The PDK used here is IHP SG13G2 with a modified .lib file: the timing, capacitance and power values were changed, while the .lef, .gds and wire RC files are unchanged. All results below are for the modified .lib, and differ from what the original PDK gives.

--- src/rtl/spi_slave.sv ---
// spi_slave: SPI responder (SCK idle high, sample on rise, MSB first)
// with DATA/STATUS/CTRL bus registers and DEPTH-deep RX/TX byte FIFOs.
// Ports: clk_i/rst_ni (async active-low), bus adr_i/sel_i/stb_i/we_i/
// dat_i/dat_o/ack_o, SPI spiClk_i/spiMosi_i/spiMiso_o, and spiCs_ni
// only when the macro SPI_SLAVE_CS_EN is defined.
module spi_slave #(
   parameter int         DEPTH = 8,
   parameter logic [7:0] FILL  = 8'hFF
) (
   input  logic        clk_i,
   input  logic        rst_ni,
   input  logic [3:2]  adr_i,
   input  logic [3:0]  sel_i,
   input  logic        stb_i,
   input  logic        we_i,
   input  logic [31:0] dat_i,
   output logic [31:0] dat_o,
   output logic        ack_o,
   input  logic        spiClk_i,
   input  logic        spiMosi_i,
   output logic        spiMiso_o
`ifdef SPI_SLAVE_CS_EN
   ,
   input  logic        spiCs_ni
`endif
);

   localparam int AW = (DEPTH > 1) ? $clog2(DEPTH) : 1;

   function automatic logic [AW-1:0] nextPtr(input logic [AW-1:0] p);
      return (p == AW'(DEPTH - 1)) ? '0 : p + 1'b1;
   endfunction

   logic [2:0] sckSync;
   logic [1:0] mosiSync;
   logic       csHigh;

   logic [2:0] bitcnt;
   logic [7:0] rxsh, txsh, fill;
   logic       txOverflow, rxOverflow, txUnderrun;

   logic [7:0]    rxMem [DEPTH];
   logic [7:0]    txMem [DEPTH];
   logic [AW-1:0] rxWp, rxRp, txWp, txRp;
   logic [7:0]    rxCnt, txCnt;

   logic rxEmpty, rxFull, txEmpty, txFull, busy;
   logic wr, rd, dataWr, ctrlWr0, ctrlWr1, clrFlags, resync;
   logic sckRise, sckFall;
   logic rxPushReq, rxPush, rxPop, txPush, txPopReq, txPop;
   logic [7:0] rxByte;
   logic unusedOk;

   assign unusedOk = ^{dat_i[31:16], dat_i[7:2], sel_i[3:2]};

`ifdef SPI_SLAVE_CS_EN
   logic [1:0] csSync;
   always_ff @(posedge clk_i or negedge rst_ni) begin
      if (!rst_ni) csSync <= 2'b11;
      else         csSync <= {csSync[0], spiCs_ni};
   end
   assign csHigh = csSync[1];
`else
   assign csHigh = 1'b0;
`endif

   always_ff @(posedge clk_i or negedge rst_ni) begin
      if (!rst_ni) begin
         sckSync  <= 3'b111;
         mosiSync <= 2'b00;
      end else begin
         sckSync  <= {sckSync[1:0], spiClk_i};
         mosiSync <= {mosiSync[0], spiMosi_i};
      end
   end

   assign wr       = stb_i & we_i;
   assign rd       = stb_i & ~we_i;
   assign dataWr   = wr & (adr_i == 2'd0) & sel_i[0];
   assign ctrlWr0  = wr & (adr_i == 2'd2) & sel_i[0];
   assign ctrlWr1  = wr & (adr_i == 2'd2) & sel_i[1];
   assign clrFlags = ctrlWr0 & dat_i[0];
   assign resync   = ctrlWr0 & dat_i[1];

   // Resync and a raised CS both suppress any SCK edge seen that cycle.
   assign sckRise = sckSync[1] & ~sckSync[2] & ~resync & ~csHigh;
   assign sckFall = ~sckSync[1] & sckSync[2] & ~resync & ~csHigh;

   assign rxEmpty = (rxCnt == 8'd0);
   assign rxFull  = (rxCnt == 8'(DEPTH));
   assign txEmpty = (txCnt == 8'd0);
   assign txFull  = (txCnt == 8'(DEPTH));
   assign busy    = (bitcnt != 3'd0) & ~csHigh;

   assign rxByte    = {rxsh[6:0], mosiSync[1]};
   assign rxPushReq = sckRise & (bitcnt == 3'd7);
   // Fullness is taken before any same-cycle pop.
   assign rxPush    = rxPushReq & ~rxFull;
   assign rxPop     = rd & (adr_i == 2'd0) & ~rxEmpty;
   assign txPush    = dataWr & ~txFull;
   assign txPopReq  = sckFall & (bitcnt == 3'd0);
   assign txPop     = txPopReq & ~txEmpty;

   always_ff @(posedge clk_i) begin
      if (rxPush) rxMem[rxWp] <= rxByte;
      if (txPush) txMem[txWp] <= dat_i[7:0];
   end

   always_ff @(posedge clk_i or negedge rst_ni) begin
      if (!rst_ni) begin
         rxWp  <= '0;
         rxRp  <= '0;
         rxCnt <= '0;
         txWp  <= '0;
         txRp  <= '0;
         txCnt <= '0;
      end else begin
         if (rxPush) rxWp <= nextPtr(rxWp);
         if (rxPop)  rxRp <= nextPtr(rxRp);
         if (txPush) txWp <= nextPtr(txWp);
         if (txPop)  txRp <= nextPtr(txRp);
         rxCnt <= rxCnt + {7'd0, rxPush} - {7'd0, rxPop};
         txCnt <= txCnt + {7'd0, txPush} - {7'd0, txPop};
      end
   end

   always_ff @(posedge clk_i or negedge rst_ni) begin
      if (!rst_ni) begin
         bitcnt     <= '0;
         rxsh       <= '0;
         txsh       <= 8'h80;
         spiMiso_o  <= 1'b1;
         fill       <= FILL;
         txOverflow <= 1'b0;
         rxOverflow <= 1'b0;
         txUnderrun <= 1'b0;
      end else begin
         if (resync || csHigh) begin
            bitcnt <= '0;
            rxsh   <= '0;
         end else if (sckRise) begin
            rxsh   <= rxByte;
            bitcnt <= bitcnt + 3'd1;
         end
         if (sckFall) begin
            if (bitcnt == 3'd0) txsh <= txEmpty ? fill : txMem[txRp];
            else                txsh <= {txsh[6:0], 1'b0};
         end
         spiMiso_o <= csHigh | txsh[7];
         if (ctrlWr1) fill <= dat_i[15:8];
         // A flag raised in the same cycle as a clear stays set.
         if (clrFlags) begin
            txOverflow <= 1'b0;
            rxOverflow <= 1'b0;
            txUnderrun <= 1'b0;
         end
         if (rxPushReq && rxFull)  rxOverflow <= 1'b1;
         if (dataWr && txFull)     txOverflow <= 1'b1;
         if (txPopReq && txEmpty)  txUnderrun <= 1'b1;
      end
   end

   assign ack_o = stb_i;

   always_comb begin
      dat_o = '0;
      case (adr_i)
         2'd0: dat_o = {24'd0, rxEmpty ? 8'h00 : rxMem[rxRp]};
         2'd1: dat_o = {txCnt, rxCnt, 9'd0, txOverflow, rxOverflow,
                        txUnderrun, busy, txFull, ~rxEmpty, rxEmpty};
         2'd2: dat_o = {16'd0, fill, 8'd0};
         default: dat_o = '0;
      endcase
   end

endmodule

--- config.mk ---
export PLATFORM = ihp-sg13g2
export DESIGN_NAME = spi_slave
export DESIGN_NICKNAME = d
export VERILOG_FILES = /design/src/rtl/spi_slave.sv
export SDC_FILE = /design/constraint.sdc
export NUM_CORES = 1
export LEC_CHECK = 0
export ABC_AREA = 1
export BUFFER_PORTS_ARGS = -buffer_cell sg13g2_buf_2
export CELL_PAD_IN_SITES_DETAIL_PLACEMENT = 2
export CELL_PAD_IN_SITES_GLOBAL_PLACEMENT = 2
export CORE_MARGIN = 20
export CORE_UTILIZATION = 43
export DETAILED_ROUTE_END_ITERATION = 6
export LIB_FILES = /design/modified/sg13g2_stdcell_typ_1p20V_25C.lib
export PLACE_DENSITY = 0.95
export SLEW_MARGIN = 20
export SYNTH_ARGS = -nofsm -noshare
export SYNTH_HDL_FRONTEND = slang
export SYNTH_SLANG_ARGS = --single-unit
--- constraint.sdc ---
create_clock -name clk_i -period 1.7 [get_ports clk_i]
set_input_delay 0.255 -clock clk_i [delete_from_list [all_inputs] [get_ports clk_i]]
set_output_delay 0.255 -clock clk_i [all_outputs]
set_load 0.01 [all_outputs]
--- ihp-sg13g2_excerpts/config.mk ---
# Excerpt of ihp-sg13g2/config.mk
# The design's config.mk overrides what is set with ?=.
export DONT_USE_CELLS += \
sg13g2_lgcp_1 \
sg13g2_sighold \
sg13g2_slgcp_1 \
sg13g2_dfrbp_2
export MIN_ROUTING_LAYER    ?= Metal2
export MAX_ROUTING_LAYER    ?= Metal5
--- ihp-sg13g2_excerpts/tech.lef ---
# Excerpt of ihp-sg13g2/lef/sg13g2_tech.lef
LAYER Metal2
  TYPE ROUTING ;
  DIRECTION VERTICAL ;
  PITCH 0.48 ;
  WIDTH 0.20 ;
END Metal2
LAYER Metal3
  TYPE ROUTING ;
  DIRECTION HORIZONTAL ;
  PITCH 0.42 ;
  WIDTH 0.20 ;
END Metal3
LAYER Metal4
  TYPE ROUTING ;
  DIRECTION VERTICAL ;
  PITCH 0.48 ;
  WIDTH 0.20 ;
END Metal4
LAYER Metal5
  TYPE ROUTING ;
  DIRECTION HORIZONTAL ;
  PITCH 0.42 ;
  WIDTH 0.20 ;
END Metal5
# Excerpt of ihp-sg13g2/lef/sg13g2_stdcell.lef
SITE CoreSite
  CLASS CORE ;
  SIZE 0.48 BY 3.78 ;
END CoreSite
--- ihp-sg13g2_excerpts/setRC.tcl ---
# Excerpt of ihp-sg13g2/setRC.tcl
# Resistance in kohm and capacitance in pF, per um of wire. Final timing uses extracted values instead.
set_layer_rc -layer Metal2 -resistance 2.53519E-03 -capacitance 1.69121E-04
set_layer_rc -layer Metal3 -resistance 1.54329E-03 -capacitance 1.82832E-04
set_layer_rc -layer Metal4 -resistance 6.31424E-04 -capacitance 1.66454E-04
set_layer_rc -layer Metal5 -resistance 6.84051E-04 -capacitance 8.57431E-05
set_wire_rc -signal -resistance 2.07259E-03 -capacitance 1.73072E-04
set_wire_rc -clock -resistance 2.48603E-03 -capacitance 1.44812E-04
--- ihp-sg13g2_excerpts/modified/cells.lib ---
/* modified .lib (not the original values) */
/* Excerpt of the modified library that the flow read. It holds, for a selection of cell families,
   the type with the most total area after synthesis of the first run. It also covers part of the
   worst setup path after synthesis of the first run. Delay tables are given for some arcs of that
   path, cut to the rows and columns near its slews and loads. Of an arc's conditions, only those
   that set its delay on the path are kept. Further tables are examples, with their first few index
   points only. Everything else is left out. */
/* /design/modified/sg13g2_stdcell_typ_1p20V_25C.lib (modified) */
library (sg13g2_stdcell_typ_1p20V_25C) {
  delay_model : table_lookup;
  capacitive_load_unit (1,pf);
  leakage_power_unit : "1pW";
  time_unit : "1ns";
  voltage_unit : "1V";
  nom_voltage : 1.2;
  power_lut_template (POWER_7x7ds1) {
    variable_1 : input_transition_time;
    variable_2 : total_output_net_capacitance;
  }
  lu_table_template (TIMING_DELAY_7x7ds1) {
    variable_1 : input_net_transition;
    variable_2 : total_output_net_capacitance;
  }
  power_lut_template (passive_POWER_7x1ds1) {
    variable_1 : input_transition_time;
  }
  cell (sg13g2_a21oi_1) {
    area : 9.072;
    cell_leakage_power : 80.1339;
    pin (Y) {
      direction : "output";
      function : "!((A1*A2)+B1)";
      internal_power () {
        related_pin : "B1";
        rise_power (POWER_7x7ds1) {
          index_1 ("0.0186, 0.0966, 0.174");
          index_2 ("0.001, 0.0234, 0.039");
          values ( \
            "0.00328512, 0.00394057, 0.00388011", \
            "0.00319805, 0.00357601, 0.00364637", \
            "0.00342363, 0.00346388, 0.00355104" \
          );
        }
      }
    }
    pin (A1) {
      direction : "input";
      capacitance : 0.0039181;
      rise_capacitance : 0.0038817;
      fall_capacitance : 0.0039545;
    }
    pin (A2) {
      direction : "input";
      capacitance : 0.00396434;
      rise_capacitance : 0.00402457;
      fall_capacitance : 0.00390411;
    }
    pin (B1) {
      direction : "input";
      capacitance : 0.00374178;
      rise_capacitance : 0.00383344;
      fall_capacitance : 0.00365013;
    }
  }
  cell (sg13g2_a21oi_2) {
    area : 14.5152;
    pin (Y) {
      direction : "output";
      function : "!((A1*A2)+B1)";
      timing () {
        related_pin : "A2";
        timing_sense : negative_unate;
        timing_type : combinational;
        cell_fall (TIMING_DELAY_7x7ds1) {
          index_1 ("0.0966, 0.174");
          index_2 ("0.001, 0.0468");
          values ( \
            "0.0549604, 0.14025", \
            "0.0693093, 0.166064" \
          );
        }
      }
    }
    pin (A1) {
      direction : "input";
      capacitance : 0.00755695;
      rise_capacitance : 0.00748554;
      fall_capacitance : 0.00762835;
    }
    pin (A2) {
      direction : "input";
      capacitance : 0.00790436;
      rise_capacitance : 0.00802277;
      fall_capacitance : 0.00778596;
    }
    pin (B1) {
      direction : "input";
      capacitance : 0.00733214;
      rise_capacitance : 0.00751615;
      fall_capacitance : 0.00714813;
    }
  }
  cell (sg13g2_and2_1) {
    area : 9.072;
    cell_leakage_power : 92.1987;
    pin (X) {
      direction : "output";
      function : "(A*B)";
      timing () {
        related_pin : "A";
        timing_sense : positive_unate;
        timing_type : combinational;
        cell_rise (TIMING_DELAY_7x7ds1) {
          index_1 ("0.0186, 0.0966, 0.174");
          index_2 ("0.001, 0.0234, 0.039");
          values ( \
            "0.0676235, 0.137784, 0.182361", \
            "0.100457, 0.17161, 0.216109", \
            "0.122003, 0.193999, 0.238729" \
          );
        }
      }
    }
    pin (A) {
      direction : "input";
      capacitance : 0.00241543;
      rise_capacitance : 0.00241715;
      fall_capacitance : 0.0024137;
    }
    pin (B) {
      direction : "input";
      capacitance : 0.00240931;
      rise_capacitance : 0.00246002;
      fall_capacitance : 0.0023586;
    }
  }
  cell (sg13g2_buf_2) {
    area : 9.072;
    cell_leakage_power : 107.112;
    pin (X) {
      direction : "output";
      function : "A";
      timing () {
        related_pin : "A";
        timing_sense : positive_unate;
        timing_type : combinational;
        cell_rise (TIMING_DELAY_7x7ds1) {
          index_1 ("0.0186, 0.0966, 0.174");
          index_2 ("0.001, 0.0468");
          values ( \
            "0.0448546, 0.100962", \
            "0.0748067, 0.131778", \
            "0.0941864, 0.152343" \
          );
        }
      }
    }
    pin (A) {
      direction : "input";
      capacitance : 0.00251449;
      rise_capacitance : 0.00255648;
      fall_capacitance : 0.0024725;
    }
  }
  cell (sg13g2_dfrbpq_1) {
    area : 48.9888;
    cell_leakage_power : 336.941;
    pin (Q) {
      direction : "output";
      function : "IQ";
      timing () {
        related_pin : "CLK";
        timing_sense : non_unate;
        timing_type : rising_edge;
        cell_rise (TIMING_DELAY_7x7ds1) {
          index_1 ("0.0186, 0.0966, 0.174");
          index_2 ("0.001, 0.0234, 0.039");
          values ( \
            "0.159438, 0.225987, 0.270169", \
            "0.197761, 0.264896, 0.309197", \
            "0.223943, 0.290955, 0.335244" \
          );
        }
      }
    }
    pin (CLK) {
      direction : "input";
      capacitance : 0.00238192;
      rise_capacitance : 0.00255364;
      fall_capacitance : 0.00218159;
      internal_power () {
        rise_power (passive_POWER_7x1ds1) {
          index_1 ("0.0186, 0.0966, 0.174");
          values ( \
            "0.0157969, 0.0152445, 0.0152823" \
          );
        }
      }
    }
    pin (D) {
      direction : "input";
      capacitance : 0.00122087;
      rise_capacitance : 0.0012122;
      fall_capacitance : 0.00122956;
    }
    pin (RESET_B) {
      direction : "input";
      capacitance : 0.00437453;
      rise_capacitance : 0.00438307;
      fall_capacitance : 0.00436741;
    }
    ff (IQ,IQN) {
      clear : "RESET_B'";
      clocked_on : "CLK";
      next_state : "D";
    }
  }
  cell (sg13g2_inv_1) {
    area : 5.4432;
    cell_leakage_power : 47.8824;
    pin (Y) {
      direction : "output";
      function : "!(A)";
      timing () {
        related_pin : "A";
        timing_sense : negative_unate;
        timing_type : combinational;
        cell_fall (TIMING_DELAY_7x7ds1) {
          index_1 ("0.0186, 0.0966");
          index_2 ("0.001, 0.0234");
          values ( \
            "0.0226675, 0.0822489", \
            "0.04524, 0.134349" \
          );
        }
      }
    }
    pin (A) {
      direction : "input";
      capacitance : 0.00275275;
      rise_capacitance : 0.00280243;
      fall_capacitance : 0.00270308;
    }
  }
  cell (sg13g2_mux2_1) {
    area : 18.144;
    cell_leakage_power : 243.876;
    pin (X) {
      direction : "output";
      function : "(!S*A0)+(S*A1)";
      timing () {
        related_pin : "A0";
        timing_sense : positive_unate;
        timing_type : combinational;
        cell_rise (TIMING_DELAY_7x7ds1) {
          index_1 ("0.0186, 0.0966");
          index_2 ("0.001, 0.0234, 0.039");
          values ( \
            "0.0567666, 0.107509, 0.139404", \
            "0.0822841, 0.133266, 0.16523" \
          );
        }
      }
    }
    pin (A0) {
      direction : "input";
      capacitance : 0.00297519;
      rise_capacitance : 0.00302062;
      fall_capacitance : 0.00292975;
    }
    pin (A1) {
      direction : "input";
      capacitance : 0.00308653;
      rise_capacitance : 0.00313178;
      fall_capacitance : 0.00304128;
    }
    pin (S) {
      direction : "input";
      capacitance : 0.00540383;
      rise_capacitance : 0.00545335;
      fall_capacitance : 0.00535431;
    }
  }
  cell (sg13g2_nand2_1) {
    area : 7.2576;
    cell_leakage_power : 38.1854;
    pin (Y) {
      direction : "output";
      function : "!(A*B)";
    }
    pin (A) {
      direction : "input";
      capacitance : 0.00256848;
      rise_capacitance : 0.0026056;
      fall_capacitance : 0.00253136;
    }
    pin (B) {
      direction : "input";
      capacitance : 0.00265053;
      rise_capacitance : 0.00275547;
      fall_capacitance : 0.00254558;
    }
  }
  cell (sg13g2_nand3_1) {
    area : 9.072;
    pin (Y) {
      direction : "output";
      function : "!(A*B*C)";
      timing () {
        related_pin : "C";
        timing_sense : negative_unate;
        timing_type : combinational;
        cell_fall (TIMING_DELAY_7x7ds1) {
          index_1 ("0.0186, 0.0966");
          index_2 ("0.001, 0.0234, 0.039");
          values ( \
            "0.0605802, 0.204064, 0.30257", \
            "0.0878665, 0.237189, 0.336222" \
          );
        }
      }
    }
    pin (A) {
      direction : "input";
      capacitance : 0.002563;
      rise_capacitance : 0.00259501;
      fall_capacitance : 0.00253098;
    }
    pin (B) {
      direction : "input";
      capacitance : 0.00267845;
      rise_capacitance : 0.00277227;
      fall_capacitance : 0.00258462;
    }
    pin (C) {
      direction : "input";
      capacitance : 0.00265146;
      rise_capacitance : 0.00275922;
      fall_capacitance : 0.0025437;
    }
  }
  cell (sg13g2_nor2_1) {
    area : 7.2576;
    cell_leakage_power : 73.8019;
    pin (Y) {
      direction : "output";
      function : "!(A+B)";
      timing () {
        related_pin : "B";
        timing_sense : negative_unate;
        timing_type : combinational;
        cell_rise (TIMING_DELAY_7x7ds1) {
          index_1 ("0.0186, 0.0966, 0.174");
          index_2 ("0.001, 0.0234");
          values ( \
            "0.0262283, 0.124234", \
            "0.0431555, 0.150359", \
            "0.0522989, 0.174972" \
          );
        }
      }
      internal_power () {
        related_pin : "B";
        rise_power (POWER_7x7ds1) {
          index_1 ("0.0186, 0.0966");
          index_2 ("0.001, 0.0234, 0.039");
          values ( \
            "0.00360701, 0.00428166, 0.00428571", \
            "0.00347231, 0.00387265, 0.00393001" \
          );
        }
      }
    }
    pin (A) {
      direction : "input";
      capacitance : 0.00294946;
      rise_capacitance : 0.00292181;
      fall_capacitance : 0.0029771;
    }
    pin (B) {
      direction : "input";
      capacitance : 0.00283149;
      rise_capacitance : 0.00290299;
      fall_capacitance : 0.00275998;
    }
  }
  cell (sg13g2_nor3_1) {
    area : 9.072;
    pin (Y) {
      direction : "output";
      function : "!(A+B+C)";
      timing () {
        related_pin : "C";
        timing_sense : negative_unate;
        timing_type : combinational;
        cell_rise (TIMING_DELAY_7x7ds1) {
          index_1 ("0.0186, 0.0966");
          index_2 ("0.001, 0.0234");
          values ( \
            "0.0406778, 0.189368", \
            "0.0591467, 0.211137" \
          );
        }
      }
    }
    pin (A) {
      direction : "input";
      capacitance : 0.00292065;
      rise_capacitance : 0.00288103;
      fall_capacitance : 0.00296027;
    }
    pin (B) {
      direction : "input";
      capacitance : 0.00293159;
      rise_capacitance : 0.00292227;
      fall_capacitance : 0.00294092;
    }
    pin (C) {
      direction : "input";
      capacitance : 0.0028118;
      rise_capacitance : 0.00288689;
      fall_capacitance : 0.0027367;
    }
  }
  cell (sg13g2_o21ai_1) {
    area : 9.072;
    cell_leakage_power : 102.578;
    pin (Y) {
      direction : "output";
      function : "!((A1+A2)*B1)";
      timing () {
        related_pin : "A1";
        timing_sense : negative_unate;
        timing_type : combinational;
        cell_rise (TIMING_DELAY_7x7ds1) {
          index_1 ("0.0186, 0.0966, 0.174");
          index_2 ("0.001, 0.0234");
          values ( \
            "0.0634994, 0.212446", \
            "0.0905809, 0.24323", \
            "0.10819, 0.269577" \
          );
        }
      }
    }
    pin (A1) {
      direction : "input";
      capacitance : 0.00340527;
      rise_capacitance : 0.00349882;
      fall_capacitance : 0.00331171;
    }
    pin (A2) {
      direction : "input";
      capacitance : 0.00337401;
      rise_capacitance : 0.00356282;
      fall_capacitance : 0.0031852;
    }
    pin (B1) {
      direction : "input";
      capacitance : 0.00324173;
      rise_capacitance : 0.00333262;
      fall_capacitance : 0.00315084;
    }
  }
  cell (sg13g2_tiehi) {
    area : 7.2576;
    cell_leakage_power : 29.6137;
    pin (L_HI) {
      direction : "output";
      function : "1";
    }
  }
  cell (sg13g2_xnor2_1) {
    area : 14.5152;
    pin (Y) {
      direction : "output";
      function : "!(A^B)";
      timing () {
        related_pin : "B";
        timing_sense : positive_unate;
        timing_type : combinational;
        when : "A";
        cell_fall (TIMING_DELAY_7x7ds1) {
          index_1 ("0.0186, 0.0966");
          index_2 ("0.001, 0.0234");
          values ( \
            "0.0625877, 0.141975", \
            "0.0904435, 0.17193" \
          );
        }
      }
    }
    pin (A) {
      direction : "input";
      capacitance : 0.00680237;
      rise_capacitance : 0.00684253;
      fall_capacitance : 0.00676221;
    }
    pin (B) {
      direction : "input";
      capacitance : 0.00615686;
      rise_capacitance : 0.00618263;
      fall_capacitance : 0.00613108;
    }
  }
  cell (sg13g2_xor2_1) {
    area : 14.5152;
    cell_leakage_power : 107.194;
    pin (X) {
      direction : "output";
      function : "(A^B)";
    }
    pin (A) {
      direction : "input";
      capacitance : 0.00695178;
      rise_capacitance : 0.00703452;
      fall_capacitance : 0.00686902;
    }
    pin (B) {
      direction : "input";
      capacitance : 0.00621409;
      rise_capacitance : 0.00631229;
      fall_capacitance : 0.00611588;
    }
  }
}
# results with the modified .lib
# == Use of the excerpt's cells after synthesis of the first run ==
# synth_cells_by_type
cell_type,count,area_um2
dfrbpq_1,191,9356.9
nor2_1,282,2046.6
a21oi_1,171,1551.3
inv_1,103,560.6
nor3_1,53,480.8
buf_2,22,199.6
mux2_1,11,199.6
nand2_1,22,159.7
xor2_1,11,159.7
xnor2_1,10,145.2
o21ai_1,15,136.1
nand3_1,11,99.8
a21oi_2,2,29.0
and2_1,1,9.1
tiehi,1,7.3
other types (17),174,1922.7
total,1080,17063.9

# == Slew, load and delay along the worst setup path after synthesis of the first run ==
# Ideal clock, no wire load.
# synth_launch
kind,input port to flip-flop
port_arrival_ns,0.2550
# synth_path_arcs
cell_type,pins,edges,input_transition_ns,load_cap_pF,cell_delay_ns,t_out_ns
nand3_1,C to Y,rise to fall,0.0000,0.0107,0.1158,0.3708
nor2_1,B to Y,fall to rise,0.1165,0.0068,0.0743,0.4452
inv_1,A to Y,rise to fall,0.0666,0.0057,0.0528,0.4980
nor2_2,A to Y,fall to rise,0.0374,0.0271,0.0920,0.5900
inv_2,A to Y,rise to fall,0.0952,0.0057,0.0484,0.6384
nor2_1,A to Y,fall to rise,0.0322,0.0056,0.0541,0.6925
nor2_2,B to Y,rise to fall,0.0517,0.0144,0.0367,0.7292
nor2_1,B to Y,fall to rise,0.0294,0.0142,0.0871,0.8163
a21oi_2,A2 to Y,rise to fall,0.1005,0.0140,0.0801,0.8964
nor3_1,C to Y,fall to rise,0.0535,0.0029,0.0617,0.9581
nor2_1,B to Y,rise to fall,0.0644,0.0061,0.0367,0.9948
xnor2_1,B to Y,fall to fall,0.0259,0.0012,0.0660,1.0608
# synth_capture
t_arrival_ns,1.0608
t_required_ns,1.5766
slack_ns,0.5158

# results with the modified .lib
==> impl_metrics.yaml, run 1 <==
setup_path:
  endpoint_kind: "output pin"
  r2r_cells: 17
  critPathLaunchType: "register"
  slowest_delay_ns: 0.24
  cp.arrival_ns: 1.46
  path_cells: "inv_2 -> nor2_1 -> inv_2 -> buf_2 -> nor2b_1 -> nor4_2 -> nor3_2 -> a21oi_1 -> inv_1 -> buf_2"
  critPathMaxFanout: 7
  cp.required_ns: 1.44
  path_depth: 10
  path_delay_family: "buffers and inverters"
  path_class: "register to output pin"
  slowest_stage: "dfrbpq_2"
  cp.buffers_inverters: 5
detailed_routing:
  wl_per_cell_um: 36.89
  routed_wl_um: 50540
  drtIter0Drc: 679
  firstDrtPassIters: 5
  vias_per_cell: 6.468
  routed-via-count: 8861
  ant_nets: 0
  drc: 0
floorplanning:
  io_pins: 78
  tapCellCount: 0
  core_um2: 38310
  initial_core_util_pct: 44.54
  num_rows: 51
  die_height_um: 239.2
  die_area_um2: 57220
  die_w_um: 239.2
clock_tree:
  cts_buffer_depth: 3
  cts_tree: "built"
  cts.sink_count: 191
  cts_hold_buf: 0
  cts.clk_slew.worst_paths_ns: 0.02
  clk_latency_ns: 0.30
  cts_root_buf: "buf_8"
  h-tree-depth: 5
  cts_made_buffers: 49
pwr:
  p_sw_mw: 5.013
  p_int_mw: 19.06
  p_leak_nw: 659.6
  p_clk_share_pct: 27.3
  power_density_nw_per_um2: 1176
  power.share.sequential_pct: 51.9
  swShare_pct: 20.83
  max-vdd-ir-drop_mv: 22.21
  power_frac_comb_pct: 20.9
yosys:
  synth-seq-cells: 191
  synth_largest_area_cell: "dfrbpq_1"
  synth_area_leaders: "dfrbpq_1 55%, nor2_1 12%, a21oi_1 9.1%"
  yosys.cell_types.count: 32
  avgSynthCellArea_um2: 15.80
  synth_top_area_share_pct: 54.83
  syn_area_um2: 17060
  ys_warn_count: 1
  syn_inst: 1080
  seq_area_frac_synth_pct: 54.83
grt:
  grt_max_degree: 17
  gr-total-overflow: 0
  grt_pass1_vias: 9136
  grt_usage_pct: 11.10
  antenna_found_initial: 0
  grt_pass1_wl_um: 72630
job:
  drv_cap: 0
hold_path:
  hold_path_class: "primary input to register"
  min_path_cells: 1
place:
  hpwlAfterDp_um: 30780
  io_buffer_count: 59
  post-place-cells: 1315
  place.gp.congestion: 0.5198
sta:
  drv_fanout: 1
  whs_ns: 0.04260
  setup_tns_ns: -0.01289
  fmax_mhz: 583.8
  slew_headroom_pct: 87.22
  hold_viol: 0
  fin_skew_ns: 0.01032
  worstMarginPinSlew_ns: 0.3204
  maxSlewViolCount: 0
  rsz0062_at_grt: "true"
  fin_crit_sh_pct: 100.8
  setup_viol: 1
  post-route-worst-setup-slack_ns: -0.01289
  fin_crit_ns: 1.713
layout:
  layout.nets: 1415
  num_antenna_cells: 0
  syn2layout_area_growth_pct: 19.93
  stdcell_count: 1370
  drive_gt1_share_pct: 14.45
run_status:
  outcome: "finished, violations left"
  violations: "fanout limit, setup timing"
[cells by family after synthesis]
group / Yosys count / share of synthesized area (%)
DFF: 191 / 54.83
buffers and inverters: 164 / 6.401
AOI/OAI and AO/OA: 223 / 12.69
xor gates and xnor gates: 21 / 1.786
muxes: 11 / 1.170
other: 1 / 0.04253
and+or+nand+nor: 469 / 23.07
[flip-flops by register name, summed over array words and instances, names as in the netlist, 7 cells and up]
register,count
txsh,8
fill,8
rxMem,64
rxCnt,8
rxsh,7
txMem,64
txCnt,8
[cells in the final DEF, fill, tap and decap left out, drive strengths merged]
cell type	count
inv	114
tiehi	128
xor2	11
nand2	26
nand3b	1
a22oi	15
mux2	11
xnor2	10
a221oi	18
nor4	16
nor2b	36
nand3	11
a21oi	173
nand2b	5
nor3	68
and2	1
dfrbpq	191
nor2	305
o21ai	15
buf	213
a21o	2
[repair_timing]
item                                    CTS  global route
endpoints found under the setup margin    7            15
gates resized for setup                  12            15
setup buffers                             1             4
pin swaps                                 2             3
[worst paths after layout]
check                                        end                 start  slack, ns
min in group asynchronous     rxCnt[4]$_DFF_PN0_                rst_ni       0.17
max reg2reg                   rxCnt[5]$_DFF_PN0_    rxCnt[4]$_DFF_PN0_       0.08
max                                     dat_o[0]   rxRp[1]$_DFFE_PN0P_      -0.01
min                        mosiSync[0]$_DFF_PN0_             spiMosi_i       0.04
min reg2reg                 sckSync[1]$_DFF_PN1_  sckSync[0]$_DFF_PN1_       0.20
max in group asynchronous    rxRp[2]$_DFFE_PN0P_                rst_ni       1.04
[through the flow]
| stage | util, % | cell area, µm² | setup WS, ns | total power [mW] |
|---|---|---|---|---|
| after detailed placement | 49.09 | 18800 | 0.1452 | 16.93 |
| final | 53.42 | 20460 | -0.01289 | 24.07 |
| after global placement | 49.09 | 18800 | 0.2281 | 16.58 |
| after CTS | 53.16 | 20370 | 0.01206 | 23.81 |
| after floorplan | - | 17990 | 0.5158 | 15.58 |
| after global routing | 53.42 | 20460 | -0.1681 | 24.77 |
[final cells by class]
cell class / instances / area, µm²
Timing Repair Buffer: 163 / 1319
Clock buffer: 50 / 1513
Sequential cell: 191 / 9362
Multi-Input combinational cell: 724 / 6666
Fill cell: 2369 / 17840
Inverter: 114 / 675.0
Tie cell: 128 / 929.0
[Yosys cell counts, drive strengths merged]
| cell type | instances |
|---|---|
| xnor2 | 10 |
| nor2b | 36 |
| o21ai | 15 |
| inv | 114 |
| nand2 | 26 |
| xor2 | 11 |
| nor2 | 305 |
| nand3 | 11 |
| a22oi | 15 |
| buf | 50 |
| a21oi | 173 |
| dfrbpq | 191 |
| a21o | 2 |
| nor3 | 68 |
| mux2 | 11 |
| nand2b | 5 |
| nand3b | 1 |
| and2 | 1 |
| a221oi | 18 |
| nor4 | 16 |
| tiehi | 1 |
[power by group through the flow]
stage | logic, mW | clock network [mW] | registers, mW
2_1_floorplan | 3.51 | 0 | 12.1
3_3_place_gp | 4.25 | 0 | 12.3
3_5_place_dp | 4.53 | 0 | 12.4
4_1_cts | 4.83 | 6.54 | 12.4
5_1_grt | 5.41 | 6.77 | 12.6
6_report | 5.02 | 6.57 | 12.5
[metal layers]
metal   share of wire (%)  wire length [µm]  up-vias  track usage (%)
Metal5              0.044                22        -                0
Metal4                5.2              2645        4           0.6557
Metal3                 34             17230      301            13.60
Metal2                 61             30640     4403            32.32
Metal1                  -                 -     4153                -
Power figures use the tool's default switching activity.
==> run 2, diff against run 1 <==
--- a/config.mk
+++ b/config.mk
@@ -9,9 +9,11 @@
 export BUFFER_PORTS_ARGS = -buffer_cell sg13g2_buf_2
 export CELL_PAD_IN_SITES_DETAIL_PLACEMENT = 2
 export CELL_PAD_IN_SITES_GLOBAL_PLACEMENT = 2
+export CORE_ASPECT_RATIO = 1.5
 export CORE_MARGIN = 20
 export CORE_UTILIZATION = 43
 export DETAILED_ROUTE_END_ITERATION = 6
+export GPL_TIMING_DRIVEN = 0
 export LIB_FILES = /design/modified/sg13g2_stdcell_typ_1p20V_25C.lib
 export PLACE_DENSITY = 0.95
 export SLEW_MARGIN = 20
# results with the modified .lib
==> run 2 against run 1 <==
Net effect: the run ends with fanout limit unresolved; worst setup slack better by 0.050 ns; clock power is 0.8% higher; sequential cell count stayed put; sequential share of layout area is 1.1 points lower; non-clock buffer count is 34 higher; count of clock-buffer cells in the layout stayed put; power is 2.4% higher; core utilization is 0.82 points higher; clock skew is 0.00070 ns higher; wire length is 15% higher; largest cell class unchanged.
==> impl_metrics.yaml, run 2 (synthesis gave the netlist of run 1 again) <==
run_status:
  outcome: "finished, violations left"
  violations: "fanout limit"
clock_tree:
  cts.sink_count: 191
  h-tree-depth: 5
  cts_made_buffers: 49
  clk_latency_ns: 0.30
  cts_buffer_depth: 3
  cts_tree: "built"
  cts_root_buf: "buf_8"
  cts.clk_slew.worst_paths_ns: 0.02
detailed_routing:
  routed-via-count: 9642
  ant_nets: 0
  vias_per_cell: 6.868
  firstDrtPassIters: 4
  routed_wl_um: 58060
  wl_per_cell_um: 41.35
  drtIter0Drc: 750
  drc: 0
grt:
  grt_pass1_wl_um: 78470
  grt_usage_pct: 12.41
  grt_pass1_vias: 9297
  grt_max_degree: 17
  gr-total-overflow: 0
  antenna_found_initial: 0
sta:
  hold_viol: 0
  fmax_mhz: 601.3
  slew_headroom_pct: 80.01
  fin_crit_sh_pct: 97.82
  drv_fanout: 1
  setup_viol: 0
  maxSlewViolCount: 0
  fin_skew_ns: 0.01102
  post-route-worst-setup-slack_ns: 0.03707
  fin_crit_ns: 1.663
  worstMarginPinSlew_ns: 0.5013
hold_path:
  hold_path_class: "primary input to register"
  min_path_cells: 1
  holdCritStartpoint: "spiMosi_i"
  min_to: "mosiSync[0]$_DFF_PN0_"
setup_path:
  path_cells: "inv_2 -> nand3_1 -> nor2_2 -> buf_8 -> inv_8 -> buf_2 -> nand2_2 -> buf_4 -> nor3_1 -> nor2_2 -> inv_1 -> a21oi_2 -> nor4_2 -> nor2_1 -> nor2_1 -> nor2_1"
  slowest_delay_ns: 0.24
  slowest_stage: "dfrbpq_1"
  endpoint_kind: "register"
  r2r_cells: 16
  r2r-end: "txCnt[6]$_DFF_PN0_"
  path_class: "register to register"
  critPathLaunchType: "register"
  cp.arrival_ns: 1.84
  rrSetupSlack_ns: 0.04
  critPathMaxFanout: 8
  cp.required_ns: 1.87
  r2r_start: "txCnt[2]$_DFF_PN0_"
  crit_top_cell: "nor2_1"
layout:
  syn2layout_area_growth_pct: 22.80
  num_antenna_cells: 0
  drive_gt1_share_pct: 16.81
  layout.nets: 1449
  stdcell_count: 1404
  final_common_cell: "nor2_1"
  fillCellCount: 2392
  final_area_um2: 20950
  layout_common_cells: "279 x nor2_1, 190 x dfrbpq_1, 170 x a21oi_1"
  largestRegisters: "rxMem x64, txMem x64"
pwr:
  max-vdd-ir-drop_mv: 13.09
  power_density_nw_per_um2: 1176
  fin_total_pwr_mw: 24.64
  p_leak_nw: 658.8
floorplanning:
  tapCellCount: 0
  die_w_um: 202.7
  die_height_um: 284.0
  initial_core_util_pct: 44.17
  die_area_um2: 57550
  io_pins: 78
  num_rows: 63
  core_um2: 38640
place:
  io_buffer_count: 59
  place.gp.congestion: 0.4944
  place_area_um2: 18960
  hpwlAfterDp_um: 34860
  pre_cts_slack_ns: -0.1143
  post-place-cells: 1327
job:
  drv_cap: 0
## run 2: timing repair
item	4_1_cts	5_1_grt
hold buffers	0	0
resized for setup	18	31
setup buffers	11	16
pin swaps	10	11
endpoints found under the setup margin	54	63
## run 2: final cells by class
cell class | count | area (µm²) | area share (%)
Timing Repair Buffer | 147 | 1314 | 6.269
Clock buffer | 50 | 1513 | 7.221
Sequential cell | 191 | 9359 | 44.66
Inverter | 114 | 684.0 | 3.264
Buffer | 50 | 480.8 | 2.295
Tie cell | 128 | 929.0 | 4.433
Multi-Input combinational cell | 724 | 6675 | 31.86
## run 2: how the worst max path moves through the flow
stage	startpoint	endpoint	slack, ns	depth (start not counted)
global placement	rxRp[1]$_DFFE_PN0P_	dat_o[4]	0.06	11
detailed placement	dat_i[1]	rxMem[1][5]$_DFFE_PP_	-0.11	13
global route	txCnt[6]$_DFF_PN0_	txCnt[6]$_DFF_PN0_	-0.05	17
floorplan	sel_i[0]	txCnt[4]$_DFF_PN0_	0.52	12
finish	txCnt[2]$_DFF_PN0_	txCnt[6]$_DFF_PN0_	0.04	16
CTS	rxCnt[4]$_DFF_PN0_	dat_o[4]	-0.02	9
## run 2: stage by stage
stage / utilization, % / hold slack (ns) / TNS, ns
2_1_floorplan: - / 0.1867 / 0
3_3_place_gp: 47.94 / 0.1888 / 0
3_5_place_dp: 49.08 / 0.1941 / -3.071
4_1_cts: 53.52 / 0.02332 / -0.01544
5_1_grt: 54.24 / 0.01309 / -0.3476
6_report: 54.24 / 0.04572 / 0
## run 2: report_power, final
| group | total (mW) | internal, mW | switching (mW) |
|---|---|---|---|
| combinational | 5.67 | 2.58 | 3.09 |
| clock | 6.62 | 5.10 | 1.52 |
| sequential | 12.4 | 11.7 | 0.693 |
| total | 24.6 | 19.3 | 5.31 |
## run 2: critical path: cells and delay by family (launching register included)
| family | cells | cell delay (ns) |
|---|---|---|
| buffers and inverters | 6 | 0.49 |
| AO/OA/AOI/OAI | 1 | 0.09 |
| AND/OR/NAND/NOR | 9 | 0.74 |
| flip-flops | 1 | 0.24 |
## run 2: metal layers
metal | track usage (%) | wire length [µm] | share of wire (%)
Metal2 | 37.15 | 33950 | 58
Metal3 | 13.85 | 18460 | 32
Metal4 | 1.621 | 5639 | 9.7
Metal5 | 0 | 12 | 0.021
==> run 3, diff against run 2 <==
--- a/config.mk
+++ b/config.mk
@@ -9,7 +9,7 @@
 export BUFFER_PORTS_ARGS = -buffer_cell sg13g2_buf_2
 export CELL_PAD_IN_SITES_DETAIL_PLACEMENT = 2
 export CELL_PAD_IN_SITES_GLOBAL_PLACEMENT = 2
-export CORE_ASPECT_RATIO = 1.5
+export CORE_ASPECT_RATIO = 0.7
 export CORE_MARGIN = 20
 export CORE_UTILIZATION = 43
 export DETAILED_ROUTE_END_ITERATION = 6
# results with the modified .lib
==> run 3 against run 2 <==
Net effect: the flow finishes with violations (fanout limit, setup timing); clock power rose by 0.9%; global-route usage is 0.94 points higher; fmax fell by 3.9%; combinational power increased by 6.9%; final cell count shrank 0.57%; critical endpoint is now rxCnt[6]$_DFF_PN0_; count of clock-buffer cells in the layout unchanged; non-clock buffer count fell by 8; die area decreased by 0.13%; clock skew rose by 0.014 ns.
==> impl_metrics.yaml, run 3 (synthesis gave the netlist of run 1 again) <==
run_status:
  outcome: "finished, violations left"
  violations: "fanout limit, setup timing"
clock_tree:
  cts.clk_slew.worst_paths_ns: 0.03
  clk_latency_ns: 0.31
  cts_tree: "built"
  cts.sink_count: 191
  cts_root_buf: "buf_8"
  cts_hold_buf: 0
  cts_buffer_depth: 3
  h-tree-depth: 5
  cts_made_buffers: 49
detailed_routing:
  routed_wl_um: 65030
  drc: 0
  wl_per_cell_um: 46.58
  vias_per_cell: 7.122
  routed-via-count: 9942
  ant_nets: 0
  drtIter0Drc: 1056
  firstDrtPassIters: 5
layout:
  final_common_cell: "nor2_1"
  num_antenna_cells: 0
  layout.nets: 1441
  drive_gt1_share_pct: 18.19
  syn2layout_area_growth_pct: 23.43
  largestRegisters: "rxMem x64, txMem x64"
  final_area_um2: 21060
  fillCellCount: 2355
  layout_common_cells: "278 x nor2_1, 189 x dfrbpq_1, 170 x a21oi_1"
pwr:
  max-vdd-ir-drop_mv: 23.61
  p_leak_nw: 660.8
  power_density_nw_per_um2: 1196
  fin_total_pwr_mw: 25.19
setup_path:
  path_class: "register to register"
  worstSetupStartpoint: "rxCnt[3]$_DFF_PN0_"
  cp.arrival_ns: 1.91
  r2r_cells: 16
  critPathLaunchType: "register"
  crit_end: "rxCnt[6]$_DFF_PN0_"
  cp.required_ns: 1.88
  r2r_start: "rxCnt[3]$_DFF_PN0_"
  endpoint_kind: "register"
  r2r-end: "rxCnt[6]$_DFF_PN0_"
  critPathMaxFanout: 5
  rrSetupSlack_ns: -0.03
grt:
  grt_max_degree: 17
  grt_pass1_vias: 9788
  grt_usage_pct: 13.35
  gr-total-overflow: 0
  antenna_found_initial: 0
  grt_pass1_wl_um: 84810
sta:
  hold_viol: 0
  fin_skew_ns: 0.02502
  drv_fanout: 1
  maxSlewViolCount: 0
  post-route-worst-setup-slack_ns: -0.03115
  setup_viol: 2
  fin_crit_sh_pct: 101.8
  slew_headroom_pct: 85.53
  worstMarginPinSlew_ns: 0.3629
  fmax_mhz: 577.7
  fin_crit_ns: 1.731
  setup_tns_ns: -0.03554
place:
  place_area_um2: 18960
  place.gp.congestion: 0.5034
  hpwlAfterDp_um: 34800
  io_buffer_count: 59
floorplanning:
  initial_core_util_pct: 44.19
  tapCellCount: 0
  die_w_um: 278.1
  io_pins: 78
  num_rows: 43
  die_area_um2: 57470
  die_height_um: 206.7
  core_um2: 38620
job:
  drv_cap: 0
hold_path:
  hold_path_class: "primary input to register"
  min_path_cells: 1
  holdCritStartpoint: "spiMosi_i"
-- run 3: cell types whose count changed in the layout (fill, tap and decap cells not counted), moves of 2 or more --
cell	delta
buf_1	-13
buf_16	+2
buf_2	+4
inv_4	+2
nor3_1	-6
nor3_2	+6
nor4_1	-5
nor4_2	+5
-- run 3: critical path: stages, from the launching register on --
cell and delay (ns):
dfrbpq_1 0.27, inv_2 0.12, nand3_1 0.09, nor2_2 0.07, nor2_2 0.11, nand2_2 0.14, nor2_2 0.11, nor2_1 0.07
nor2_2 0.09, inv_2 0.05, a21oi_2 0.09, nor2_2 0.05, inv_2 0.07, nor3_2 0.04, nor2_1 0.10, nor2b_1 0.07
nor2_1 0.06
-- run 3: per-layer routing --
| metal | wire [µm] | part of all wire, % | GRT usage (%) | vias to the layer above |
|---|---|---|---|---|
| Metal1 | - | - | - | 4202 |
| Metal2 | 32740 | 50 | 34.04 | 5110 |
| Metal4 | 5274 | 8.1 | 0.9506 | 17 |
| Metal3 | 26930 | 41 | 20.09 | 613 |
| Metal5 | 87 | 0.13 | 0 | - |
-- run 3: worst min-delay path by stage --
stage	slack, ns	end
3_5_place_dp	0.19	mosiSync[1]$_DFF_PN0_
3_3_place_gp	0.19	mosiSync[1]$_DFF_PN0_
2_1_floorplan	0.19	mosiSync[1]$_DFF_PN0_
5_1_grt	-0.05	mosiSync[0]$_DFF_PN0_
4_1_cts	0.02	mosiSync[0]$_DFF_PN0_
6_report	0.03	mosiSync[0]$_DFF_PN0_
-- run 3: repair_timing --
item	in CTS	in global routing
setup endpoints to repair	44	58
setup buffers	6	14
pin swaps	7	10
resized for setup	28	49
-- run 3: metrics by stage --
| stage | setup WS [ns] | utilization, % | instances | hold WS [ns] |
|---|---|---|---|---|
| after floorplan | 0.5158 | - | 1207 | 0.1867 |
| after global placement | 0.07796 | 47.96 | 1266 | 0.1882 |
| after detailed placement | -0.1184 | 49.09 | 1326 | 0.1892 |
| after CTS | 0.002583 | 53.49 | 1382 | 0.02350 |
| after global routing | -0.1137 | 54.54 | 1396 | -0.04673 |
| final | -0.03115 | 54.54 | 1396 | 0.03368 |
-- run 3: final cells by class --
type	count	area (µm²)	share of cell area, %
flip-flops and latches	191	9360	44.44
inverters	114	680.4	3.230
repair buffers	139	1297	6.159
plain buffers	50	506.2	2.403
multi-input cells	724	6777	32.17
tie cells	128	929.0	4.410
clock buffers	50	1513	7.184
-- run 3: report_power, final --
group / switching [mW] / internal, mW
Combinational: 3.31 / 2.74
Sequential: 0.797 / 11.7
Clock: 1.58 / 5.10
